$ cat src/rtl/fetch_pkg.sv
// fetch_pkg: shared types and constants for the instruction fetch server.
//   fetch_state_t   : top-level FSM states
//   FETCH_HALT_WORD : default encoding recognised as an in-band HALT
//   FETCH_NOP       : canonical no-op encoding
package fetch_pkg;

  typedef enum logic [1:0] {
    IDLE   = 2'd0,
    RUN    = 2'd1,
    HALTED = 2'd2,
    FAULT  = 2'd3
  } fetch_state_t;

  localparam logic [31:0] FETCH_HALT_WORD = 32'h0000_007F;
  localparam logic [31:0] FETCH_NOP       = 32'h0000_0013;

endpackage

$ cat src/rtl/imem_sp.sv
// imem_sp: DEPTH x XLEN instruction RAM, one write port and one synchronous
// read port.
//   clk, rst : clock; rst clears only the read-data register, never the array
//   we/waddr/wdata : write port
//   re/raddr       : read enable and index; rdata updates only when re=1
//   rdata          : registered read data, doubles as the fetch output word
module imem_sp
  import fetch_pkg::*;
#(
  parameter int XLEN  = 32,
  parameter int DEPTH = 64,
  localparam int AW   = $clog2(DEPTH)
) (
  input  logic            clk,
  input  logic            rst,
  input  logic            we,
  input  logic [AW-1:0]   waddr,
  input  logic [XLEN-1:0] wdata,
  input  logic            re,
  input  logic [AW-1:0]   raddr,
  output logic [XLEN-1:0] rdata
);

  logic [XLEN-1:0] mem [DEPTH];

  always_ff @(posedge clk) begin
    if (we) begin
      mem[waddr] <= wdata;
    end
  end

  // Holding rdata when re=0 is what keeps the presented instruction stable
  // across stalls, bubbles and the terminal states.
  always_ff @(posedge clk) begin
    if (rst) begin
      rdata <= '0;
    end else if (re) begin
      rdata <= mem[raddr];
    end
  end

endmodule

$ cat src/rtl/fetch_server.sv
// fetch_server: run-time loadable instruction RAM with a registered fetch
// stage presenting {instruction, PC, nextPC} through a valid/ready handshake.
//   clk, rst            : clock, synchronous active-high reset
//   start, hlt          : leave IDLE / external halt request
//   jump, next          : redirect fetch to absolute word address next
//   out_ready           : downstream accepts the presented instruction
//   load_en/addr/data   : RAM write port, honoured only in IDLE
//   instruction, PC, nextPC, instr_valid : presented fetch result
//   halted, fault       : state is HALTED / FAULT
//
// state  | meaning
// -------+-------------------------------------------------------------
// IDLE   | RAM loadable, nothing presented, waiting for start
// RUN    | fetching one word per advance, jump/halt/fault evaluated
// HALTED | stopped by hlt or accepted HALT_WORD; outputs frozen until rst
// FAULT  | fetch address fell outside the RAM; sticky until rst
module fetch_server
  import fetch_pkg::*;
#(
  parameter int              XLEN        = 32,
  parameter int              DEPTH       = 64,
  parameter int unsigned     RESET_PC    = 0,
  parameter logic [XLEN-1:0] HALT_WORD   = XLEN'(FETCH_HALT_WORD),
  parameter bit              HALT_DETECT = 1'b1,
  localparam int             AW          = $clog2(DEPTH)
) (
  input  logic            clk,
  input  logic            rst,
  input  logic            start,
  input  logic            hlt,
  input  logic            jump,
  input  logic [XLEN-1:0] next,
  input  logic            out_ready,
  input  logic            load_en,
  input  logic [AW-1:0]   load_addr,
  input  logic [XLEN-1:0] load_data,
  output logic [XLEN-1:0] instruction,
  output logic            instr_valid,
  output logic [XLEN-1:0] PC,
  output logic [XLEN-1:0] nextPC,
  output logic            halted,
  output logic            fault
);

  localparam logic [XLEN-1:0] PC_INIT   = XLEN'(RESET_PC);
  localparam logic [XLEN-1:0] DEPTH_LIM = XLEN'(DEPTH);
  localparam logic [XLEN-1:0] ONE       = XLEN'(1);

  fetch_state_t    state_q, state_d;
  logic [XLEN-1:0] fetch_pc;

  logic advance;
  logic out_of_range;
  logic halt_seen;
  logic rd_en;
  logic wr_en;
  logic redirect;
  logic drop_valid;

  assign advance      = !instr_valid || out_ready;
  // Full-width compare so a jump far past the RAM can never alias back in.
  assign out_of_range = (fetch_pc >= DEPTH_LIM);
  assign halt_seen    = HALT_DETECT && instr_valid && out_ready
                        && (instruction == HALT_WORD);

  always_ff @(posedge clk) begin
    if (rst) begin
      state_q <= IDLE;
    end else begin
      state_q <= state_d;
    end
  end

  // Priority inside RUN: fault > halt > jump > advance.
  always_comb begin
    state_d    = state_q;
    rd_en      = 1'b0;
    wr_en      = 1'b0;
    redirect   = 1'b0;
    drop_valid = 1'b0;
    case (state_q)
      IDLE: begin
        wr_en = load_en;
        if (start) begin
          state_d = RUN;
        end
      end
      RUN: begin
        if (advance && out_of_range) begin
          state_d    = FAULT;
          drop_valid = 1'b1;
        end else if (hlt || halt_seen) begin
          state_d    = HALTED;
          drop_valid = 1'b1;
        end else if (jump) begin
          redirect = 1'b1;
        end else if (advance) begin
          rd_en = 1'b1;
        end
      end
      default: begin
        state_d = state_q;
      end
    endcase
  end

  // A redirect clears valid and skips the read, which kills the in-flight
  // word and leaves exactly one bubble before the target is presented.
  always_ff @(posedge clk) begin
    if (rst) begin
      fetch_pc    <= PC_INIT;
      PC          <= PC_INIT;
      nextPC      <= PC_INIT + ONE;
      instr_valid <= 1'b0;
    end else if (redirect) begin
      fetch_pc    <= next;
      instr_valid <= 1'b0;
    end else if (rd_en) begin
      fetch_pc    <= fetch_pc + ONE;
      PC          <= fetch_pc;
      nextPC      <= fetch_pc + ONE;
      instr_valid <= 1'b1;
    end else if (drop_valid) begin
      instr_valid <= 1'b0;
    end
  end

  imem_sp #(
    .XLEN  (XLEN),
    .DEPTH (DEPTH)
  ) u_imem (
    .clk   (clk),
    .rst   (rst),
    .we    (wr_en),
    .waddr (load_addr),
    .wdata (load_data),
    .re    (rd_en),
    .raddr (fetch_pc[AW-1:0]),
    .rdata (instruction)
  );

  assign halted = (state_q == HALTED);
  assign fault  = (state_q == FAULT);

endmodule

$ cat config.mk
export PLATFORM = ihp-sg13g2
export DESIGN_NAME = fetch_server
export DESIGN_NICKNAME = d
export VERILOG_FILES = /design/src/rtl/fetch_pkg.sv /design/src/rtl/imem_sp.sv /design/src/rtl/fetch_server.sv
export SDC_FILE = /design/constraint.sdc
export NUM_CORES = 2
export LEC_CHECK = 0
export BUFFER_PORTS_ARGS = -buffer_cell sg13g2_buf_2
export CORE_MARGIN = 24
export CORE_UTILIZATION = 54
export CTS_BUF_LIST = sg13g2_buf_8
export DETAILED_ROUTE_END_ITERATION = 7
export PLACE_DENSITY = 0.73
export SLEW_MARGIN = 15
export SYNTH_ARGS = -nofsm -noshare
export SYNTH_HDL_FRONTEND = slang
export SYNTH_SLANG_ARGS = --single-unit
$ cat constraint.sdc
create_clock -name clk -period 2.7 [get_ports clk]
set_clock_uncertainty 0.2 [all_clocks]
set_input_delay 0.54 -clock clk [delete_from_list [all_inputs] [get_ports clk]]
set_output_delay 0.54 -clock clk [all_outputs]
set_load 0.02 [all_outputs]
After elaboration in Yosys (flattened, before gate mapping)

Memories as Yosys holds them, arrays and structs flattened. A register that Yosys moved wholly into a read port is not among the register bits.
Index checks and enable logic that the tools add are counted.

Flip-flop bits (word level): 99
Bits in latches: 0
Memory bits (writable): 2048
Memory bits (read-only): 0
Input port bits: 77
Output and inout bits: 99
Word-level logic and storage cells: 51
Memories: 1

Memories:

| memory     | depth | width | rd ports | clocked after memory_dff | wr ports | RTL line      | text |
|---|---|---|---|---|---|---|---|
| u_imem.mem | 64    | 32    | 1        | 1                        | 1        | imem_sp.sv:24 | `logic [XLEN-1:0] mem [DEPTH];` |

$add $sub $neg: 1
Multiply operators: 0
Divide/modulo/power cells: 0
Order comparisons: 1
Equal/unequal tests: 6
Shift operators: 0
Muxes and demuxes: 23
Bitwise operators: 1
Reductions and logical operators: 13

Operators with widths:

| cell                                                                | count |
|---|---|
| 2-to-1 mux 32 bit                                                   | 2 |
| adder 32 x 1 -> 32 bit (second input constant)                      | 1 |
| equality test 32 x 7 -> 1 bit (second input constant)               | 1 |
| greater-or-equal comparator 32 x 7 -> 1 bit (second input constant) | 1 |
| 2-to-1 mux 1 bit                                                    | 17 |
| 2-to-1 mux 2 bit                                                    | 3 |
| nonzero test 2 bit                                                  | 3 |
| equality test 2 bit (second input constant)                         | 2 |
| case mux 2 bit (2 select lines)                                     | 1 |
| logical AND 1 bit                                                   | 3 |
| inequality test 3 bit (second input constant)                       | 1 |
| AND reduction 3 bit                                                 | 1 |
| equality test 2 x 1 -> 1 bit (second input constant)                | 1 |
| zero test 2 bit                                                     | 1 |
| logical OR 1 bit                                                    | 2 |
| inequality test 2 bit (second input constant)                       | 1 |
| AND reduction 2 bit                                                 | 1 |
| OR reduction 2 bit                                                  | 1 |
| zero test 1 bit                                                     | 1 |
| inverter 1 bit                                                      | 1 |

Depth between registers and ports, before layout

Depth after elaboration: 9
Depth in mapped cells: 11
Depth with buffers taken out: 7

Modules after synthesis

From an unflattened synthesis, not the netlist that was laid out.

Cell total of the unflattened synthesis: 6630
Area total of the unflattened synthesis: 187895.4 um2

Modules (own cells, without submodules):

| module       | instances | cells each | area each (um2) | seq. area each (um2) |
|---|---|---|---|---|
| imem_sp      | 1         | 6260       | 180459.2        | 101896.7 |
| fetch_server | 1         | 370        | 7436.2          | 4849.9 |

Worst setup path after synthesis

No wires, ideal clock.

Kind: in2reg
From: in out_ready
To: reg u_imem.rdata[22], read port of u_imem.mem
Setup time: 0.124 ns
Arrival: 1.447 ns
Required time: 2.376 ns
Path slack: 0.929 ns
Cell stages on the path: 9
Buffers on the path: 3
Path through: nor2b_1 -> buf_1 -> a21oi_2 -> nor4_2 -> buf_8 -> nand2_2 -> buf_8 -> or4_1 -> a21oi_2

Longest elaborated chain between the ends: 6
Elaborated cells between the ends (all ways): 10
Classes of those cells: mux: 5; reduce/logical: 5

Ends and longest elaborated chain:

| item                                                  | RTL line                               | text |
|---|---|---|
| start, declared                                       | fetch_server.sv:33                     | `input logic out_ready,` |
| logical OR 1 bit or logical AND 1 bit (tied branches) | fetch_server.sv:60, fetch_server.sv:63 |  |
| 2-to-1 mux 1 bit or logical AND 1 bit (tied branches) | fetch_server.sv:97, fetch_server.sv:64 |  |
| 2-to-1 mux 1 bit or logical OR 1 bit (tied branches)  | fetch_server.sv:95, fetch_server.sv:92 |  |
| 2-to-1 mux 1 bit                                      | fetch_server.sv:92                     | `end else if (hlt \|\| halt_seen) begin` |
| 2-to-1 mux 1 bit (*)                                  | fetch_server.sv:89                     | `if (advance && out_of_range) begin` |
| 2-to-1 mux 1 bit (*)                                  | fetch_server.sv:81                     | `case (state_q)` |
| end, declared                                         | imem_sp.sv:21                          | `output logic [XLEN-1:0] rdata` |

Mark *: on every way between the ends. The rest lies on a longest branch, timed or not.
A chain may end at the register's enable or synchronous reset.

Worst setup path in the final report

From: reg fetch_pc[0]
To: reg u_imem.rdata[25], read port of u_imem.mem

Longest elaborated chain between the ends: 4

Ends and longest elaborated chain:

| item                                        | RTL line            | text |
|---|---|---|
| start, declared                             | fetch_server.sv:50  | `logic [XLEN-1:0] fetch_pc;` |
| start signal, assigned                      | fetch_server.sv:116 | `fetch_pc <= next;` |
| start signal, assigned                      | fetch_server.sv:119 | `fetch_pc <= fetch_pc + ONE;` |
| greater-or-equal comparator 32 x 7 -> 1 bit | fetch_server.sv:62  | `assign out_of_range = (fetch_pc >= DEPTH_LIM);` |
| logical AND 1 bit                           | fetch_server.sv:89  |  |
| 2-to-1 mux 1 bit                            | fetch_server.sv:89  |  |
| 2-to-1 mux 1 bit                            | fetch_server.sv:81  |  |

Several ways; a longest one is shown, not always the timed one.

==> metrics <==
post-synthesis average cell area=27.65 sq um; tap cells=0; placed cell areas=201500 sq um; WP buf/inv=4; delay-heaviest family, CP=buffers and inverters; vias per inst=6.297; RSZ-0062 raised after global routing=false; Post-Layout Inst Area=211700 sq um; final core occ=62.78%; die width=631.3 um; # nets final=9868; post-synthesis xor/xnor area fraction=0.04740%; TritonCTS clock tree=done; status=finished with violations; Power Total=0.08268 W; clk slew on worst S/H paths=40 ps; Worst EP arrival=2760 ps; Peak Freq=0.3903 GHz; relative slew slack=71.08%; Cell Area, Synth=183700 sq um; reg-to-reg slack, setup=140 ps; net load switching power=0.01531 W; final slew viol count=0; Top Ports=176; FP Rows=153; static leakage=9241 nW; post-route DRC violation count=0; placed insts=9390; largest stage delay on the critical path=400 ps; synth unique cells=39; share of layout cells above drive strength 1=10.08%; Die Y=631.3 um; Worst setup EP type=flip-flop; clk sinks=2179; initial core utilization=54.47%; crit path cell chain=buf_4, buf_8, buf_4, buf_2, mux4_1, a22oi_1, a21oi_1, nor4_2, o21ai_1; Tot GR Track Use=12.77%; Seq pwr share=62.8%; Post-Place Setup Slack=-74.98 ps; failing checks=fanout limit; worst-path fanout max=8; area share of and/or/nand/nor cells after synthesis=3.082%; max cap viols=0; P&R area growth vs syn=15.24%; CTS max path bufs=4; peak supply drop=0.01025 V; mux contribution to synthesized area=30.77%; DR pass1 iterations=5; overall routed net length=406.8 mm; Seq/Total Area, Yosys=58.10%; period utilization=94.89%; CTS Root Cell=buf_8; grt ovf=0; max-fanout violation count=1; largest family of logic cells by synthesized area=multiplexers; Worst R2R Start=fetch_pc[0]; Slew @ Worst Pin=725.1 ps; R2R depth=9; startpoint types=flip-flop; CP most frequent cell=buf_4; clock network power share=23.6%; DRT antenna net count=0; Period minus WS final=2562 ps; FF+latch count, synth=2179; die area=398500 sq um; H-tree depth=6; HP Start=PC[29]; Cells after Synth=6645; Worst Hold End=PC[29]; Pwr per Cell Area=390.5 nW/um^2; drt wl/cell=41.35 um; Crit path required time=2900 ps; Final Hold Fails=0; CTS buffer count=354; Compound-Gate Fraction of Synth Area=2.399%; commonest cells after routing, fill and taps aside=dfrbpq_1, tiehi, mux2_1, buf_1, mux4_1; vias in the first global route=65910; post-DP HPWL=311.9 mm; yosys warns=1; CP max-delay cell=nor4_2; Non-Filler Instances=9837; DRT iter0 DRCs=3708; Crit Reg-Reg Endpoint=u_imem.rdata[25]; gpl congestion=0.5252; Port Buf Inserts=175; hold path cells=1; Internal Power=0.06736 W; largest net degree at the start of global routing=17; first-pass GRT wire length=575.0 mm; critical path class=reg -> reg; Core Footprint=337300 sq um; antenna violations before repair=6; combinational power share=13.7%; sw frac=18.52%; # diodes=0; Final setup viols=0; final setup margin=138.1 ps; worst-skew pair later-pin latency=540 ps; detailed-route via count=61940; HP Class=reg -> reg; ys flop type=dfrbpq_1
per-stage QoR:
stage	hold WS (ps)	TNS, ps
after floorplan	85.50	0
after global routing	0.3101	0
after CTS	8.897	0
after global placement	62.62	-314.7
final	69.72	0
after detailed placement	63.56	-308.5
cell type report:
cell class / count / area [sq um]
inverter: 17 / 96.16
tie: 2179 / 15810
clock buffer: 401 / 9458
clock inverter: 1 / 10.89
sequential: 2179 / 106700
fill: 15250 / 125500
multi-input combinational: 3652 / 66780
timing repair buffer: 1408 / 12840
how the worst max path moves through the flow:
stage,endpoint,cells after the start,start,slack [ps]
after CTS,u_imem.rdata[7],12,fetch_pc[1],10
after detailed placement,u_imem.rdata[3],7,fetch_pc[4],-70
after global placement,fetch_pc[3],10,u_imem.rdata[24],-120
after floorplan,u_imem.rdata[22],9,out_ready,930
final,u_imem.rdata[25],9,fetch_pc[0],140
after global routing,u_imem.rdata[6],8,fetch_pc[4],1
power groups by stage:
stage | combinational, W | sequential [W] | clock (W)
after floorplan | 0.00850 | 0.0516 | 0
after CTS | 0.0112 | 0.0519 | 0.0194
after global routing | 0.0120 | 0.0522 | 0.0206
after global placement | 0.0109 | 0.0521 | 0
final | 0.0113 | 0.0519 | 0.0195
after detailed placement | 0.0110 | 0.0523 | 0
flip-flops by register name (all words and copies together), names as in the netlist:
| register | flops |
|---|---|
| u_imem.mem | 2048 |
| instr_valid | 1 |
| u_imem.rdata | 32 |
| nextPC | 32 |
| fetch_pc | 32 |
| state_q | 2 |
| PC | 32 |
cells by family after synthesis:
kind of cell	after synthesis
compound gates	432
xor+xnor	6
buf+inv	813
flops	2179
mux	2573
other cells	1
simple gates	641
synth_stat cells (94+ instances only):
library cell | number | area [sq um]
mux4_1 | 493 | 18780
a22oi_1 | 145 | 1573
buf_4 | 213 | 3092
mux2_1 | 2080 | 37740
a21oi_1 | 102 | 925.3
buf_2 | 136 | 1234
dfrbpq_1 | 2179 | 106700
o21ai_1 | 140 | 1270
nor2_1 | 188 | 1364
buf_1 | 302 | 2192
nand2_1 | 94 | 682.2
buf_8 | 133 | 3137
layer usage:
metal | GRT usage [%] | vias up | routed length [um]
Metal5 | 0.07264 | - | 839
Metal4 | 0.6162 | 55 | 14170
Metal3 | 21.60 | 1404 | 188200
Metal2 | 29.47 | 29700 | 203600
Metal1 | - | 30790 | -
timing repair:
action / in CTS / in global routing
hold buffers: 36 / 5
pin swaps: 0 / 2
setup buffers: 0 / 4
setup endpoints to repair: 8 / 7
gates cloned: 0 / 0
endpoints found under the hold margin: 43 / 6
gates resized for setup: 7 / 3
(Power assumes the default switching activity.)
